## src/rtl/spi_rx_pkg.sv

```systemverilog
// Shared types and constants for the quad-capable SPI receive front end.
// Lane encodings, word widths, the FIFO payload record and FSM states.
package spi_rx_pkg;

    localparam logic [1:0] LANES_1 = 2'b00;
    localparam logic [1:0] LANES_2 = 2'b01;
    localparam logic [1:0] LANES_4 = 2'b10;

    localparam logic [5:0] W16 = 6'd16;
    localparam logic [5:0] W32 = 6'd32;

    typedef struct packed {
        logic [31:0] data;
        logic        first;
    } rx_word_t;

    typedef enum logic [1:0] {
        ST_WAIT_IDLE = 2'b00,
        ST_IDLE      = 2'b01,
        ST_SHIFT     = 2'b10
    } rx_state_t;

    // Bits delivered per sclk rise; the reserved encoding behaves as one lane.
    function automatic logic [5:0] lane_count(input logic [1:0] lanes);
        logic [5:0] n;
        case (lanes)
            LANES_1: n = 6'd1;
            LANES_2: n = 6'd2;
            LANES_4: n = 6'd4;
            default: n = 6'd1;
        endcase
        return n;
    endfunction

    function automatic logic [3:0] lane_mask(input logic [1:0] lanes);
        logic [3:0] m;
        case (lanes)
            LANES_1: m = 4'b0001;
            LANES_2: m = 4'b0011;
            LANES_4: m = 4'b1111;
            default: m = 4'b0001;
        endcase
        return m;
    endfunction

endpackage

```

## src/rtl/spi_slave_rx_if.sv

```systemverilog
// Valid/ready word stream from the SPI receiver to the command decoder.
interface spi_slave_rx_if;
    logic        m_valid;
    logic        m_ready;
    logic [31:0] m_data;
    logic        m_first;

    modport master (output m_valid, output m_data, output m_first, input m_ready);
    modport slave  (input m_valid, input m_data, input m_first, output m_ready);
endinterface

```

## src/rtl/spi_rx_fifo.sv

```systemverilog
// First-word fall-through word FIFO; a pop frees a slot for a same-cycle push
// even when full. Storage is reset so the head reads zero out of reset.
module spi_rx_fifo
    import spi_rx_pkg::*;
#(
    parameter int DEPTH = 4
) (
    input  logic     clk,
    input  logic     rst_n,
    input  logic     push,
    input  rx_word_t push_data,
    output logic     full,
    input  logic     pop,
    output rx_word_t pop_data,
    output logic     empty
);

    localparam int AW = $clog2(DEPTH);
    localparam logic [AW:0] PTR_ONE = {{AW{1'b0}}, 1'b1};

    rx_word_t      mem_q [DEPTH];
    logic [AW:0]   wr_ptr_q;
    logic [AW:0]   wr_ptr_d;
    logic [AW:0]   rd_ptr_q;
    logic [AW:0]   rd_ptr_d;
    logic          push_ok_s;
    logic          pop_ok_s;

    assign empty     = (wr_ptr_q == rd_ptr_q);
    assign full      = (wr_ptr_q[AW] != rd_ptr_q[AW]) &&
                       (wr_ptr_q[AW-1:0] == rd_ptr_q[AW-1:0]);
    assign pop_ok_s  = pop & ~empty;
    assign push_ok_s = push & (~full | pop_ok_s);
    assign pop_data  = mem_q[rd_ptr_q[AW-1:0]];

    // Pointer next-state.
    always_comb begin
        wr_ptr_d = wr_ptr_q;
        rd_ptr_d = rd_ptr_q;
        if (push_ok_s) begin
            wr_ptr_d = wr_ptr_q + PTR_ONE;
        end else begin
            wr_ptr_d = wr_ptr_q;
        end
        if (pop_ok_s) begin
            rd_ptr_d = rd_ptr_q + PTR_ONE;
        end else begin
            rd_ptr_d = rd_ptr_q;
        end
    end

    // Pointer registers.
    always_ff @(posedge clk or negedge rst_n) begin
        if (!rst_n) begin
            wr_ptr_q <= '0;
            rd_ptr_q <= '0;
        end else begin
            wr_ptr_q <= wr_ptr_d;
            rd_ptr_q <= rd_ptr_d;
        end
    end

    // Word storage.
    always_ff @(posedge clk or negedge rst_n) begin
        if (!rst_n) begin
            for (int i = 0; i < DEPTH; i++) begin
                mem_q[i] <= '0;
            end
        end else if (push_ok_s) begin
            mem_q[wr_ptr_q[AW-1:0]] <= push_data;
        end
    end

endmodule

```

## src/rtl/spi_slave_rx.sv

```systemverilog
// Receive-only 1/2/4-lane SPI slave: oversamples the pins, assembles 16/32-bit
// words LSB-first and hands them to the decoder through a small FIFO.
module spi_slave_rx
    import spi_rx_pkg::*;
#(
    parameter int SYNC_STAGES = 2,
    parameter int FIFO_DEPTH  = 4
) (
    input  logic                  clk,
    input  logic                  rst_n,
    input  logic                  sclk,
    input  logic                  cs_n,
    input  logic [3:0]            mosi,
    input  logic [1:0]            cfg_lanes,
    input  logic                  cfg_dword,
    spi_slave_rx_if.master        m_if,
    input  logic                  err_clr,
    output logic                  ovf_err,
    output logic                  frame_err,
    output logic                  busy
);

    logic [SYNC_STAGES-1:0] sclk_sync_q;
    logic [SYNC_STAGES-1:0] cs_sync_q;
    logic [3:0]             mosi_sync_q [SYNC_STAGES];
    logic                   sclk_dly_q;
    logic                   sclk_s;
    logic                   cs_n_s;
    logic [3:0]             mosi_s;
    logic                   rise_s;

    rx_state_t   state_q;
    rx_state_t   state_d;
    logic [1:0]  lanes_q;
    logic [1:0]  lanes_d;
    logic        dword_q;
    logic        dword_d;
    logic [31:0] shreg_q;
    logic [31:0] shreg_d;
    logic [5:0]  cnt_q;
    logic [5:0]  cnt_d;
    logic        first_q;
    logic        first_d;
    logic        frame_err_q;
    logic        frame_err_d;
    logic        ovf_err_q;
    logic        ovf_err_d;

    logic [5:0]  cnt_add_s;
    logic [5:0]  word_w_s;
    logic [31:0] shreg_sh_s;
    logic        push_s;
    rx_word_t    push_word_s;
    rx_word_t    head_s;
    logic        fifo_full_s;
    logic        fifo_empty_s;
    logic        drop_s;

    assign sclk_s = sclk_sync_q[SYNC_STAGES-1];
    assign cs_n_s = cs_sync_q[SYNC_STAGES-1];
    assign mosi_s = mosi_sync_q[SYNC_STAGES-1];
    assign rise_s = sclk_s & ~sclk_dly_q;

    // Pin synchronizers. cs_n resets to "selected" so that WAIT_IDLE only
    // leaves once a genuine deselect has propagated through the flops.
    always_ff @(posedge clk or negedge rst_n) begin
        if (!rst_n) begin
            sclk_sync_q <= '0;
            cs_sync_q   <= '0;
            sclk_dly_q  <= 1'b0;
            for (int i = 0; i < SYNC_STAGES; i++) begin
                mosi_sync_q[i] <= 4'd0;
            end
        end else begin
            sclk_sync_q    <= {sclk_sync_q[SYNC_STAGES-2:0], sclk};
            cs_sync_q      <= {cs_sync_q[SYNC_STAGES-2:0], cs_n};
            sclk_dly_q     <= sclk_s;
            mosi_sync_q[0] <= mosi;
            for (int i = 1; i < SYNC_STAGES; i++) begin
                mosi_sync_q[i] <= mosi_sync_q[i-1];
            end
        end
    end

    // FSM state register.
    always_ff @(posedge clk or negedge rst_n) begin
        if (!rst_n) begin
            state_q <= ST_WAIT_IDLE;
        end else begin
            state_q <= state_d;
        end
    end

    // FSM next-state logic.
    always_comb begin
        state_d = state_q;
        case (state_q)
            ST_WAIT_IDLE: begin
                if (cs_n_s) state_d = ST_IDLE;
                else        state_d = ST_WAIT_IDLE;
            end
            ST_IDLE: begin
                if (!cs_n_s) state_d = ST_SHIFT;
                else         state_d = ST_IDLE;
            end
            ST_SHIFT: begin
                if (cs_n_s) state_d = ST_IDLE;
                else        state_d = ST_SHIFT;
            end
            default: state_d = ST_WAIT_IDLE;
        endcase
    end

    assign cnt_add_s  = cnt_q + lane_count(lanes_q);
    assign word_w_s   = dword_q ? W32 : W16;
    assign shreg_sh_s = shreg_q | ({28'd0, mosi_s & lane_mask(lanes_q)} << cnt_q[4:0]);

    // FSM output logic: word assembly, push and frame error.
    always_comb begin
        lanes_d     = lanes_q;
        dword_d     = dword_q;
        shreg_d     = shreg_q;
        cnt_d       = cnt_q;
        first_d     = first_q;
        frame_err_d = 1'b0;
        push_s      = 1'b0;
        push_word_s = '0;
        case (state_q)
            ST_IDLE: begin
                if (!cs_n_s) begin
                    lanes_d = cfg_lanes;
                    dword_d = cfg_dword;
                    shreg_d = 32'd0;
                    cnt_d   = 6'd0;
                    first_d = 1'b1;
                end else begin
                    first_d = first_q;
                end
            end
            ST_SHIFT: begin
                if (rise_s) begin
                    if (cnt_add_s == word_w_s) begin
                        push_s            = 1'b1;
                        push_word_s.data  = dword_q ? shreg_sh_s : {16'd0, shreg_sh_s[15:0]};
                        push_word_s.first = first_q;
                        shreg_d           = 32'd0;
                        cnt_d             = 6'd0;
                        first_d           = 1'b0;
                    end else begin
                        shreg_d = shreg_sh_s;
                        cnt_d   = cnt_add_s;
                    end
                end else begin
                    cnt_d = cnt_q;
                end
                // A word completing on the deselect cycle has already been pushed.
                if (cs_n_s) begin
                    frame_err_d = (cnt_d != 6'd0);
                    cnt_d       = 6'd0;
                    shreg_d     = 32'd0;
                end else begin
                    frame_err_d = 1'b0;
                end
            end
            default: begin
                cnt_d = cnt_q;
            end
        endcase
    end

    assign drop_s = push_s & fifo_full_s & ~m_if.m_ready;

    // Overflow flag: a new drop outranks a same-cycle clear.
    always_comb begin
        ovf_err_d = ovf_err_q;
        if (drop_s) begin
            ovf_err_d = 1'b1;
        end else if (err_clr) begin
            ovf_err_d = 1'b0;
        end else begin
            ovf_err_d = ovf_err_q;
        end
    end

    // Datapath and status registers.
    always_ff @(posedge clk or negedge rst_n) begin
        if (!rst_n) begin
            lanes_q     <= LANES_1;
            dword_q     <= 1'b0;
            shreg_q     <= 32'd0;
            cnt_q       <= 6'd0;
            first_q     <= 1'b0;
            frame_err_q <= 1'b0;
            ovf_err_q   <= 1'b0;
        end else begin
            lanes_q     <= lanes_d;
            dword_q     <= dword_d;
            shreg_q     <= shreg_d;
            cnt_q       <= cnt_d;
            first_q     <= first_d;
            frame_err_q <= frame_err_d;
            ovf_err_q   <= ovf_err_d;
        end
    end

    spi_rx_fifo #(
        .DEPTH(FIFO_DEPTH)
    ) u_fifo (
        .clk       (clk),
        .rst_n     (rst_n),
        .push      (push_s),
        .push_data (push_word_s),
        .full      (fifo_full_s),
        .pop       (m_if.m_ready),
        .pop_data  (head_s),
        .empty     (fifo_empty_s)
    );

    assign m_if.m_valid = ~fifo_empty_s;
    assign m_if.m_data  = head_s.data;
    assign m_if.m_first = head_s.first;
    assign ovf_err      = ovf_err_q;
    assign frame_err    = frame_err_q;
    assign busy         = (state_q == ST_SHIFT);

endmodule

```

## src/flat_wrapper.sv

```systemverilog
// flat-port wrapper written by rule: the top's interface ports become plain ports
module spi_slave_rx_flat import spi_rx_pkg::*;
#(
    parameter int SYNC_STAGES = 2,
    parameter int FIFO_DEPTH  = 4
)
  (clk, rst_n, sclk, cs_n, mosi, cfg_lanes, cfg_dword, err_clr, ovf_err, frame_err, busy, m_if_m_valid, m_if_m_data, m_if_m_first, m_if_m_ready);
  spi_slave_rx_if m_if_i ();
  input  logic clk;
  input  logic rst_n;
  input  logic sclk;
  input  logic cs_n;
  input  logic [3:0] mosi;
  input  logic [1:0] cfg_lanes;
  input  logic cfg_dword;
  input  logic err_clr;
  output logic ovf_err;
  output logic frame_err;
  output logic busy;
  output wire logic [$bits(m_if_i.m_valid)-1:0] m_if_m_valid;
  output wire logic [$bits(m_if_i.m_data)-1:0] m_if_m_data;
  output wire logic [$bits(m_if_i.m_first)-1:0] m_if_m_first;
  input wire logic [$bits(m_if_i.m_ready)-1:0] m_if_m_ready;
  assign m_if_m_valid = m_if_i.m_valid;
  assign m_if_m_data = m_if_i.m_data;
  assign m_if_m_first = m_if_i.m_first;
  assign m_if_i.m_ready = m_if_m_ready;
  spi_slave_rx #(.SYNC_STAGES(SYNC_STAGES), .FIFO_DEPTH(FIFO_DEPTH)) u_core (.clk(clk), .rst_n(rst_n), .sclk(sclk), .cs_n(cs_n), .mosi(mosi), .cfg_lanes(cfg_lanes), .cfg_dword(cfg_dword), .m_if(m_if_i), .err_clr(err_clr), .ovf_err(ovf_err), .frame_err(frame_err), .busy(busy));
endmodule
```

## config.mk

```make
export PLATFORM = ihp-sg13g2
export DESIGN_NAME = spi_slave_rx_flat
export DESIGN_NICKNAME = d
export VERILOG_FILES = /design/src/rtl/spi_rx_pkg.sv /design/src/rtl/spi_slave_rx_if.sv /design/src/rtl/spi_rx_fifo.sv /design/src/rtl/spi_slave_rx.sv /design/src/flat_wrapper.sv
export SDC_FILE = /design/constraint.sdc
export NUM_CORES = 1
export LEC_CHECK = 0
export ABC_AREA = 0
export BUFFER_PORTS_ARGS = -buffer_cell sg13g2_buf_4
export CAP_MARGIN = 0
export CORE_ASPECT_RATIO = 0.7
export CORE_MARGIN = 18
export CORE_UTILIZATION = 54
export CTS_CLUSTER_SIZE = 4
export DETAILED_ROUTE_END_ITERATION = 6
export HOLD_SLACK_MARGIN = 0.1
export PLACE_DENSITY_LB_ADDON = 0.2
export SLEW_MARGIN = 20
export SYNTH_ARGS = -nofsm -noshare
export SYNTH_HDL_FRONTEND = slang
export SYNTH_SLANG_ARGS = --single-unit
```

## constraint.sdc

```tcl
create_clock -name clk -period 1.4 [get_ports clk]
set_clock_uncertainty 0.1 [all_clocks]
set_input_delay 0.21 -clock clk [delete_from_list [all_inputs] [get_ports clk]]
set_output_delay 0.21 -clock clk [all_outputs]
set_load 0.05 [all_outputs]
```

# After elaboration in Yosys (flattened, before gate mapping)
# Index checks and enable logic that the tools add are counted.
# totals
out_inout_bits,37
input_bits,13
wordCells,106
ff_bits,197
# op_classes
add_sub_neg,3
n_mux,38
shifts,1
reduce_logical,11
bitwise_logic,15
magnitude_cmp,3
n_eq_ne,12
# op_table
cell,n
2-to-1 mux 33 bit,6
2-to-1 mux 32 bit,5
bitwise mux 132 bit,1
binary-select mux 33 bit (select 2 bit),1
demux 33 bit (select 2 bit),1
one-hot mux 32 bit (2 select lines),1
2-to-1 mux 6 bit,6
bitwise OR 32 bit,1
<< shifter 4 x 5 -> 32 bit,1
one-hot mux 6 bit (2 select lines),1
2-to-1 mux 1 bit,11
one-hot mux 4 bit (2 select lines),1
adder 3 x 1 -> 3 bit (second input constant),2
adder 6 x 3 -> 6 bit,1
== test 6 bit,1
>= comparator 3 bit (second input constant),2
NOT 2 -> 3 bit,2
one-hot mux 3 bit (2 select lines),1
nonzero test 6 bit,1
bitwise AND 1 bit,5
NOT 1 bit,5
bitwise AND 4 bit,1
== test 2 x 1 -> 1 bit (second input constant),2
== test 2 bit (second input constant),2
other kinds (18),22

# Longest topological paths before layout
# Gate-level depths: netlist of run 1.
# depth
depth_word,10
ltp_mapped,12
ltp_nobuf,6

# Modules after synthesis
# Synthesis of run 1 repeated with hierarchy kept, for this count alone.
# hier_totals
hier_cells,730
hier_area_um2,17176.8
# modules_own_cells
mod,area_each_um2,cells_per_inst,seq_area_each_um2,instances
spi_rx_fifo,11276.5,354,6760.5,1
spi_slave_rx,5900.4,376,2890.3,1

# Least setup slack after synthesis of run 1
# Ideal clock, no wire load.
# synth_path
path_kind,register to register
from,register u_core.lanes_q[1]
to,register u_core.u_fifo.mem_q[93] in the netlist's numbering
path_buffers,6
arrival_ps,1269
required_time_ps,1168
path_slack_ps,-100
setup_time_ps,132
period_less_slack_ps,1500
stages_incl_launch_ff,12
path_cell_list,dfrbpq_1 > buf_8 > nor2b_2 > buf_8 > a221oi_1 > or3_1 > buf_4 > or4_1 > buf_2 > buf_8 > buf_8 > o21ai_1
# synth_between
elab_chain_cells,10
word_cells_on_any_way,18
cone_classes,add/sub: 1; eq/ne: 3; shift: 1; mux: 10; bitwise: 3
# synth_rtl
element,line,text
start: declaration,spi_slave_rx.sv:34,logic [1:0] lanes_q;
start signal: assignment,spi_slave_rx.sv:196,lanes_q <= lanes_d;
branches (longest 10 deep; another with adder 6 x 3 -> 6 bit),--,
end signal: indexed assignment,spi_rx_fifo.sv:70,mem_q[wr_ptr_q[AW-1:0]] <= push_data;
end: declaration,spi_rx_fifo.sv:21,rx_word_t mem_q [DEPTH];
# Several ways; the timed one is not identified.
# A chain may end at the register's enable or synchronous reset.

# Worst setup path after layout of run 1
# layout_path
from,register u_core.lanes_q[0]
to,register u_core.u_fifo.mem_q[67] in the netlist's numbering
# The elaborated chain is that of the path after synthesis.

==> results of run 1 <==
metrics by stage:
stage / hold slack, ps / setup TNS, ps
2_1_floorplan: 83.6 / -11940
3_3_place_gp: 84.5 / -26880
3_5_place_dp: 84.2 / -34870
4_1_cts: 100 / -25850
5_1_grt: 105 / -48660
6_report: 96.2 / -32010
worst max-delay path: cells and delay by family, from the launching register on:
family                 cells  cell delay [ps]
DFF                        1              220
buffers and inverters      6              540
and+or+nand+nor            4              470
AOI/OAI and AO/OA          2              200
worst max-delay path by stage:
stage                            startpoint  slack (ps)                        to  cells past startpoint
after floorplan           u_core.lanes_q[1]        -100   u_core.u_fifo.mem_q[93]                     11
after global placement      u_core.cnt_q[1]        -260  u_core.u_fifo.mem_q[126]                     11
after detailed placement    u_core.cnt_q[1]        -320   u_core.u_fifo.mem_q[27]                     11
after CTS                 u_core.lanes_q[0]        -200   u_core.u_fifo.mem_q[27]                     10
after global routing      u_core.lanes_q[0]        -360  u_core.u_fifo.mem_q[126]                     10
final                     u_core.lanes_q[0]        -260   u_core.u_fifo.mem_q[67]                     12
cell usage after synthesis:
master | number | area (um2)
nand2b_2 | 10 | 145
nand3_1 | 10 | 90.7
buf_8 | 29 | 684
nand2_1 | 153 | 1110
and2_1 | 19 | 172
dfrbpq_1 | 197 | 9650
nor4_2 | 2 | 43.5
nand3b_1 | 7 | 88.9
buf_1 | 22 | 160
and3_1 | 3 | 38.1
nand2b_1 | 16 | 145
xor2_1 | 4 | 58.1
nand2_2 | 1 | 10.9
or2_1 | 4 | 36.3
nor3_2 | 1 | 16.3
mux4_1 | 33 | 1260
and4_1 | 2 | 29.0
mux2_1 | 13 | 236
inv_1 | 11 | 59.9
buf_4 | 5 | 72.6
nor2b_1 | 8 | 72.6
a21oi_1 | 68 | 617
or4_1 | 5 | 72.6
nor2_2 | 1 | 10.9
nor3_1 | 5 | 45.4
a21o_1 | 3 | 38.1
a22oi_1 | 4 | 43.4
a221oi_1 | 6 | 87.1
xnor2_1 | 8 | 116
nor2_1 | 48 | 348
or3_1 | 3 | 38.1
o21ai_1 | 156 | 1420
nor2b_2 | 3 | 38.1
nand4_1 | 3 | 32.7
buf_2 | 25 | 227
timing repair:
action,in CTS,in global routing
resized for setup,229,29
pin swaps,89,23
endpoints found under the setup margin,205,207
endpoints found under the hold margin,18,0
setup buffers,48,20
cloned,0,0
hold buffers,16,0
flip-flops by register name (all words and copies together), names as in the netlist:
register,count
u_core.first_q,1
u_core.u_fifo.wr_ptr_q,3
u_core.lanes_q,2
u_core.cs_sync_q,2
u_core.frame_err,1
u_core.u_fifo.rd_ptr_q,3
u_core.cnt_q,6
u_core.mosi_s,4
u_core.u_fifo.mem_q,132
u_core.shreg_q,32
u_core.ovf_err,1
u_core.sclk_sync_q,2
u_core.state_q,2
u_core.dword_q,1
u_core.sclk_dly_q,1
u_core.mosi_sync_q,4
kinds of logic after synthesis:
group / after synthesis
and+or+nand+nor: 304
AOI/OAI and AO/OA: 237
DFF: 197
buffers and inverters: 92
muxes: 46
xor gates and xnor gates: 12
final cells by class:
class | count | area (um2)
clock buffers | 49 | 1500
clock inverters | 5 | 27.2
fillers | 1176 | 7910
inverters | 11 | 63.5
multi-input cells | 599 | 6760
flip-flops and latches | 197 | 9670
repair buffers | 358 | 5560
report_power, final:
part | switching, W | internal [W] | total (W)
clock | 0.00172 | 0.00340 | 0.00512
sequential | 0.0000692 | 0.00774 | 0.00781
combinational | 0.000669 | 0.000696 | 0.00136
total | 0.00246 | 0.0118 | 0.0143
layer usage:
| metal | GRT usage, % | part of all wire [%] | up-vias |
|---|---|---|---|
| Metal4 | 0.181 | 4.5 | 10 |
| Metal2 | 26.9 | 52 | 3816 |
| Metal5 | 0.0449 | 0.22 | - |
| Metal3 | 16.4 | 43 | 266 |
| Metal1 | - | - | 3931 |
==> results.md, run 1 <==
- Final Net Count: 1229
- CP Max Fanout: 8
- CTS H-tree depth: 5
- Worst EP arrival: 1800 ps
- Number of instances in the placed design: 1087
- Ports: 50
- Vias in the first global route: 8188
- Setup crit end kind: flop
- Tap Cells: 0
- Clk sinks: 197
- Synthesized instance count: 888
- Largest net degree at the start of global routing: 17
- Multiplexer area fraction after synthesis: 8.63%
- Core area: 31500 um2
- Most frequent cells in the layout: dfrbpq_1 (189), o21ai_1 (156), buf_1 (145)
- Area Growth Syn to Fin: 36.3%
- Antenna Cells: 0
- Via density: 6.58
- RSZ-0062 raised after global routing: true
- Worst min path class: flop to flop
- Rows: 39
- DR WL Metal3: 15.9 mm
- Starting DRT DRC Count: 603
- Design area: 23600 um2
- Startpoint Class: flop
- All-Layer GR Usage: 10.6%
- Reg2Reg Depth: 12
- Synthesized area per cell: 19.5 um2
- Final setup fails: 204
- DIE HEIGHT: 186 um
- Starting Density: 55.0%
- Pre-antenna DRT Iters: 5
- Final hold vios: 0
- Max_cap viols: 0
- WL/cell: 30.4 um
- Worst EP required: 1540 ps
- Worst r2r src: u_core.lanes_q[0]
- Non-filler cells, final: 1219
- TritonCTS clock tree: done
- Worst reg2reg path endpoint: u_core.u_fifo.mem_q[67]
- Synth Register Bits: 197
- Max incr delay on CP: 220 ps
- Overflow after GRT: 0
- Commonest non-fill, non-tap cell in the layout: dfrbpq_1
- Remaining DRCs: 0
- Max IR drop VDD: 7.51 mV
- Setup slack at placement: -315 ps
- Max Clock Freq: 601 MHz
- Number of max-fanout violations in the final report: 1
- Die area: 46400 um2
- Final antenna-violating net count: 0
- Metal2 wire length: 19.5 mm
- Worst slew pin tran: 239 ps
- Critical-path cell list: buf_1 -> nand3b_1 -> nand3_1 -> a22oi_1 -> buf_2 -> buf_1 -> or4_1 -> buf_8 -> buf_16 -> buf_16 -> nand2_1 -> o21ai_1
- Crit path time final: 1660 ps
- DR vias: 8023
- Hold Path Depth: 0
- IO buf count: 49
- Pwr per Cell Area: 606 nW/um2
- Root Buffer: buf_8
- Final worst slack: -263 ps
- Post-synthesis sequential area ratio: 55.8%
- Cell area after placement: 19200 um2
- Clock buffer depth: 3
- CTS buffer count: 49
- Netlist cell types: 35
- Complex-gate fraction of the synthesized area: 12.7%
- Hold endpoint: u_core.mosi_s[2]
- Final HPWL DP: 26.0 mm
- First-pass GRT wire length: 57.4 mm
- Period utilisation layout: 119%
- Clock slew at reported path FFs: 30 ps
- Drt total wl: 37.1 mm
- Slowest stage cell on the critical path: dfrbpq_2
- Hold path startpoint: u_core.mosi_sync_q[6]
- Mapped cell area: 17300 um2
- XOR/XNOR share of the synthesized area: 1.01%
- Main combinational cell family by area after synthesis: simple AND/OR/NAND/NOR gates
- Syn nets: 901
- Failing checks: max-fanout violations, negative setup slack
- Leakage power: 742 nW
- Clock Latency Late Sink: 380 ps
- Relative slew slack: 90.5%
- GPL Wtd Cong: 0.521
- DR WL Metal4: 1.65 mm
- Die width: 250 um
- Synth warnings: 1
- Final core occ: 74.9%
- Slew Viols, Final: 0
- Share of layout cells above drive strength 1: 28.9%
- Total power: 0.0143 W
- Reg-to-reg slack, setup: -260 ps
- Worst setup path class: flop to flop
- Antenna violations before repair: 0
- Status: finished with violations
- Simple-gate share of the synthesized area: 14.9%
(Power assumes the default switching activity.)
==> run 2, diff against run 1 <==
--- a/config.mk
+++ b/config.mk
@@ -15,6 +15,7 @@
 export DETAILED_ROUTE_END_ITERATION = 6
 export HOLD_SLACK_MARGIN = 0.1
 export PLACE_DENSITY_LB_ADDON = 0.2
+export RECOVER_POWER = 100
 export SLEW_MARGIN = 20
 export SYNTH_ARGS = -nofsm -noshare
 export SYNTH_HDL_FRONTEND = slang
==> results.md, run 2 (synthesis results as in run 1) <==
- Status: finished with violations
- Failing checks: max-fanout violations, negative setup slack
- Largest net degree at the start of global routing: 17
- Relative slew slack: 89.6%
- Area occupied by multi-input gates: 6760 um2
- TritonCTS clock tree: done
- Die area: 46400 um2
- Antenna violations before repair: 0
- Final worst slack: -261 ps
- Via density: 6.54
- Die width: 250 um
- Pwr per Cell Area: 607 nW/um2
- Clock Latency Late Sink: 380 ps
- Setup crit end kind: flop
- Startpoint Class: flop
- Cell internal pwr: 0.0118 W
- Total power: 0.0143 W
- CTS H-tree depth: 5
- Leakage power: 742 nW
- CTS buffer count: 49
- Commonest non-fill, non-tap cell in the layout: dfrbpq_1
- FF+latch area: 9660 um2
- Core area: 31500 um2
- Slew Viols, Final: 0
- Fillers: 1186
- Clock buffer depth: 3
- Rows: 39
- Final setup fails: 204
- Number of instances in the placed design: 1087
- Max FFs per register: 132
- GPL Wtd Cong: 0.521
- DIE HEIGHT: 186 um
- All-Layer GR Usage: 10.6%
- IO buf count: 49
- Worst r2r src: u_core.lanes_q[0]
- Registers with the most flip-flops: u_core.u_fifo.mem_q x132, u_core.shreg_q x32, u_core.cnt_q x6
- DR vias: 7977
- Period utilisation layout: 119%
- Gate power share: 9.5%
- Reg-to-reg slack, setup: -260 ps
- Final core occ: 74.7%
- CP endpoint: u_core.u_fifo.mem_q[67]
- Vias in the first global route: 8188
- Critical path startpoint: u_core.lanes_q[0]
- Clock slew at reported path FFs: 30 ps
- Final antenna-violating net count: 0
- Largest reg by FF count: u_core.u_fifo.mem_q
- Root Buffer: buf_8
- Crit path time final: 1660 ps
- Max IR drop VDD: 7.51 mV
- Final Net Count: 1229
- Starting Density: 55.0%
- Reg2Reg Depth: 12
- Area Growth Syn to Fin: 35.9%
- Switching share of power: 17.2%
- Pre-antenna DRT Iters: 5
- Worst EP required: 1540 ps
- Hold path startpoint: u_core.mosi_sync_q[6]
- WL/cell: 30.4 um
- Final HPWL DP: 26.0 mm
- Number of max-fanout violations in the final report: 1
- Worst reg2reg path endpoint: u_core.u_fifo.mem_q[67]
- Overflow after GRT: 0
- NetSw: 0.00246 W
- RSZ-0062 raised after global routing: true
- Worst setup path class: flop to flop
- Drt total wl: 37.1 mm
- WHS: 98.3 ps
- Setup_tns: -33160 ps
- Tap Cells: 0
- Max_cap viols: 0
- Antenna Cells: 0
- Ports: 50
- Worst EP arrival: 1800 ps
- Clk sinks: 197
- CP Max Fanout: 8
- First-pass GRT wire length: 57.4 mm
- Worst min path class: flop to flop
- Most frequent cells in the layout: dfrbpq_1 (190), buf_1 (157), o21ai_1 (156)
- Starting DRT DRC Count: 537
- Power share of the sequential group: 54.7%
- Clock share of power: 35.9%
- Share of layout cells above drive strength 1: 27.2%
- Final hold vios: 0
- Max Clock Freq: 602 MHz
- Worst slew pin tran: 260 ps
- Remaining DRCs: 0
- Non-filler cells, final: 1219
-- run 2: cell types whose count changed in the layout (fill, tap and decap cells not counted) --
cell,previous run,this run
dfrbpq_2,8,7
buf_2,47,40
dfrbpq_1,189,190
buf_1,145,157
dlygate4sd2_1,0,7
buf_8,85,84
buf_4,60,49
-- run 2: worst min path at each step --
stage,to,slack [ps],cells past startpoint
finish,u_core.mosi_s[2],100,0
global route,u_core.mosi_s[2],110,0
CTS,u_core.mosi_s[2],100,0
detailed placement,u_core.mosi_s[3],80,0
global placement,u_core.cs_sync_q[1],80,0
floorplan,u_core.cs_sync_q[1],80,0
-- run 2: cell type report --
class                   count  area share [%]
clock buffers              49            6.39
multi-input cells         599            28.7
repair buffers            358            23.4
flip-flops and latches    197            41.1
clock inverters             5           0.116
inverters                  11           0.270
-- run 2: through the flow --
stage,cell area (um2),setup slack (ps)
after detailed placement,19200,-315
after CTS,23200,-202
after global placement,19200,-257
after global routing,23500,-364
after floorplan,17300,-100
final,23500,-261
-- run 2: per-layer routing --
layer	wire [um]	GRT usage (%)
Metal4	1640	0.181
Metal2	19500	26.9
Metal5	63	0.0449
Metal3	15900	16.4
-- run 2: what timing repair did --
action                     4_1_cts  5_1_grt
resized for setup              229       29
hold buffers                    16        0
setup endpoints to repair      205      207
hold endpoints to repair        18        0
setup buffers                   48       20
pin swaps                       89       23
-- run 2: worst max-delay path: stages (launching register included) --
cell and delay, ps:
dfrbpq_2 210, buf_1 90, nand3b_1 110, nand3_1 100, a22oi_1 120, buf_2 110
buf_1 70, or4_1 200, buf_8 100, buf_16 90, buf_16 80, nand2_1 60
o21ai_1 80
-- run 2: power groups by stage --
stage	combinational, W	sequential [W]	clock (W)
2_1_floorplan	0.000660	0.00784	0
4_1_cts	0.00130	0.00781	0.00513
5_1_grt	0.00145	0.00782	0.00537
3_3_place_gp	0.00102	0.00786	0
6_report	0.00135	0.00781	0.00513
3_5_place_dp	0.00104	0.00787	0
==> run 3, diff against run 2 <==
--- a/config.mk
+++ b/config.mk
@@ -10,12 +10,11 @@
 export CAP_MARGIN = 0
 export CORE_ASPECT_RATIO = 0.7
 export CORE_MARGIN = 18
-export CORE_UTILIZATION = 54
+export CORE_UTILIZATION = 40
 export CTS_CLUSTER_SIZE = 4
 export DETAILED_ROUTE_END_ITERATION = 6
 export HOLD_SLACK_MARGIN = 0.1
 export PLACE_DENSITY_LB_ADDON = 0.2
-export RECOVER_POWER = 100
 export SLEW_MARGIN = 20
 export SYNTH_ARGS = -nofsm -noshare
 export SYNTH_HDL_FRONTEND = slang
==> results.md, run 3 (synthesis results as in run 1) <==
- Relative slew slack: 90.5%
- Failing checks: max-fanout violations, negative setup slack
- Area Growth Syn to Fin: 38.5%
- CTS buffer count: 49
- Max incr delay on CP: 210 ps
- Setup_tns: -26660 ps
- Worst slew pin tran: 238 ps
- Period utilisation layout: 115%
- Critical-path cell list: buf_8 -> and4_1 -> a221oi_1 -> or3_1 -> buf_2 -> or4_1 -> buf_8 -> buf_16 -> buf_16 -> o21ai_1
- Commonest non-fill, non-tap cell in the layout: dfrbpq_1
- All-Layer GR Usage: 7.83%
- Worst setup path class: flop to flop
- Root Buffer: buf_8
- DIE HEIGHT: 210 um
- Number of max-fanout violations in the final report: 1
- Leakage power: 1360 nW
- Non-filler cells, final: 1226
- Core area: 42200 um2
- Drt total wl: 35.3 mm
- Starting Density: 41.0%
- Antenna violations before repair: 0
- Die width: 285 um
- DR WL Metal3: 17.4 mm
- Via density: 6.07
- Final HPWL DP: 25.8 mm
- Max IR drop VDD: 14.6 mV
- Critical path startpoint: u_core.cnt_q[0]
- Status: finished with violations
- Final core occ: 56.8%
- Largest reg by FF count: u_core.u_fifo.mem_q
- Registers with the most flip-flops: u_core.u_fifo.mem_q x132, u_core.shreg_q x32, u_core.cnt_q x6
- CP Max Fanout: 7
- Max Clock Freq: 622 MHz
- Clock buffer depth: 3
- Clock Latency Late Sink: 380 ps
- Slowest stage cell on the critical path: or4_1
- Final Net Count: 1236
- Number of instances in the placed design: 1110
- Remaining DRCs: 0
- Setup crit end kind: flop
- Cell area after placement: 19500 um2
- First-pass GRT wire length: 55.2 mm
- Design area: 24000 um2
- Worst r2r src: u_core.cnt_q[0]
- DR WL Metal4: 320 um
- Worst EP required: 1530 ps
- Pwr per Cell Area: 598 nW/um2
- Starting DRT DRC Count: 237
- IO buf count: 49
- RSZ-0062 raised after global routing: true
- Largest net degree at the start of global routing: 17
- Final hold vios: 0
- Rows: 45
- Most frequent cells in the layout: dfrbpq_1 (191), o21ai_1 (156), buf_1 (145)
- Share of layout cells above drive strength 1: 28.5%
- Overflow after GRT: 0
- Final antenna-violating net count: 0
- Worst min path class: flop to flop
- Hold path startpoint: u_core.mosi_sync_q[5]
- GPL Wtd Cong: 0.482
- Max FFs per register: 132
- Max_cap viols: 0
- CTS H-tree depth: 5
- Crit path time final: 1610 ps
- DR vias: 7442
- Final setup fails: 204
- Delay-heaviest family, CP: simple AND/OR/NAND/NOR gates
- WL/cell: 28.8 um
- Antenna Cells: 0
- Tap Cells: 0
- Ports: 50
- Worst EP arrival: 1740 ps
- CP bufs+invs: 5
- Die area: 59800 um2
- Vias in the first global route: 8000
- Slew Viols, Final: 0
- Pre-antenna DRT Iters: 4
- WHS: 100 ps
- Startpoint Class: flop
- Clk sinks: 197
- TritonCTS clock tree: done
- Clock slew at reported path FFs: 30 ps
- Metal2 wire length: 17.6 mm
- Final worst slack: -207 ps
[run 3: changes by cell type in the layout (fill, tap and decap cells not counted), sizes merged]
cell,previous run,this run
dlygate4sd2,7,0
buf,384,397
dlygate4sd3,16,17
[run 3: metrics by stage]
stage | total power, W | setup WS, ps
floorplan | 0.00850 | -100
global placement | 0.00897 | -258
detailed placement | 0.00898 | -304
CTS | 0.0143 | -170
global route | 0.0148 | -295
finish | 0.0143 | -207
[run 3: repair_timing]
item | CTS | global route
pin swaps | 59 | 69
setup buffers | 38 | 24
hold buffers | 17 | 0
gates resized for setup | 179 | 87
hold endpoints to repair | 22 | 0
endpoints found under the setup margin | 205 | 209
[run 3: routing by layer]
metal	vias up	GRT usage (%)	share of wire [%]
Metal5	-	0	0
Metal4	0	0	0.91
Metal3	47	14.2	49
Metal2	3444	17.4	50
Metal1	3951	-	-
[run 3: cell type report]
class / instances / area [um2]
sequential: 197 / 9660
multi-input combinational: 599 / 6740
fill: 2152 / 18200
clock buffer: 49 / 1500
timing repair buffer: 365 / 5970
inverter: 11 / 59.9
clock inverter: 5 / 27.2
[run 3: final timing paths]
kind	end	slack, ps	cells after the start
max	u_core.u_fifo.mem_q[0]	-210	10
min	u_core.mosi_s[1]	100	0
max reg2reg	u_core.u_fifo.mem_q[0]	-210	10
min reg2reg	u_core.mosi_s[1]	100	0
max in group asynchronous	u_core.u_fifo.mem_q[4]	350	4
min in group asynchronous	u_core.u_fifo.mem_q[127]	430	3
[run 3: where the power goes]
group          switching (W)  internal [W]
registers          0.0000546       0.00774
logic               0.000670      0.000740
clock network        0.00173       0.00340
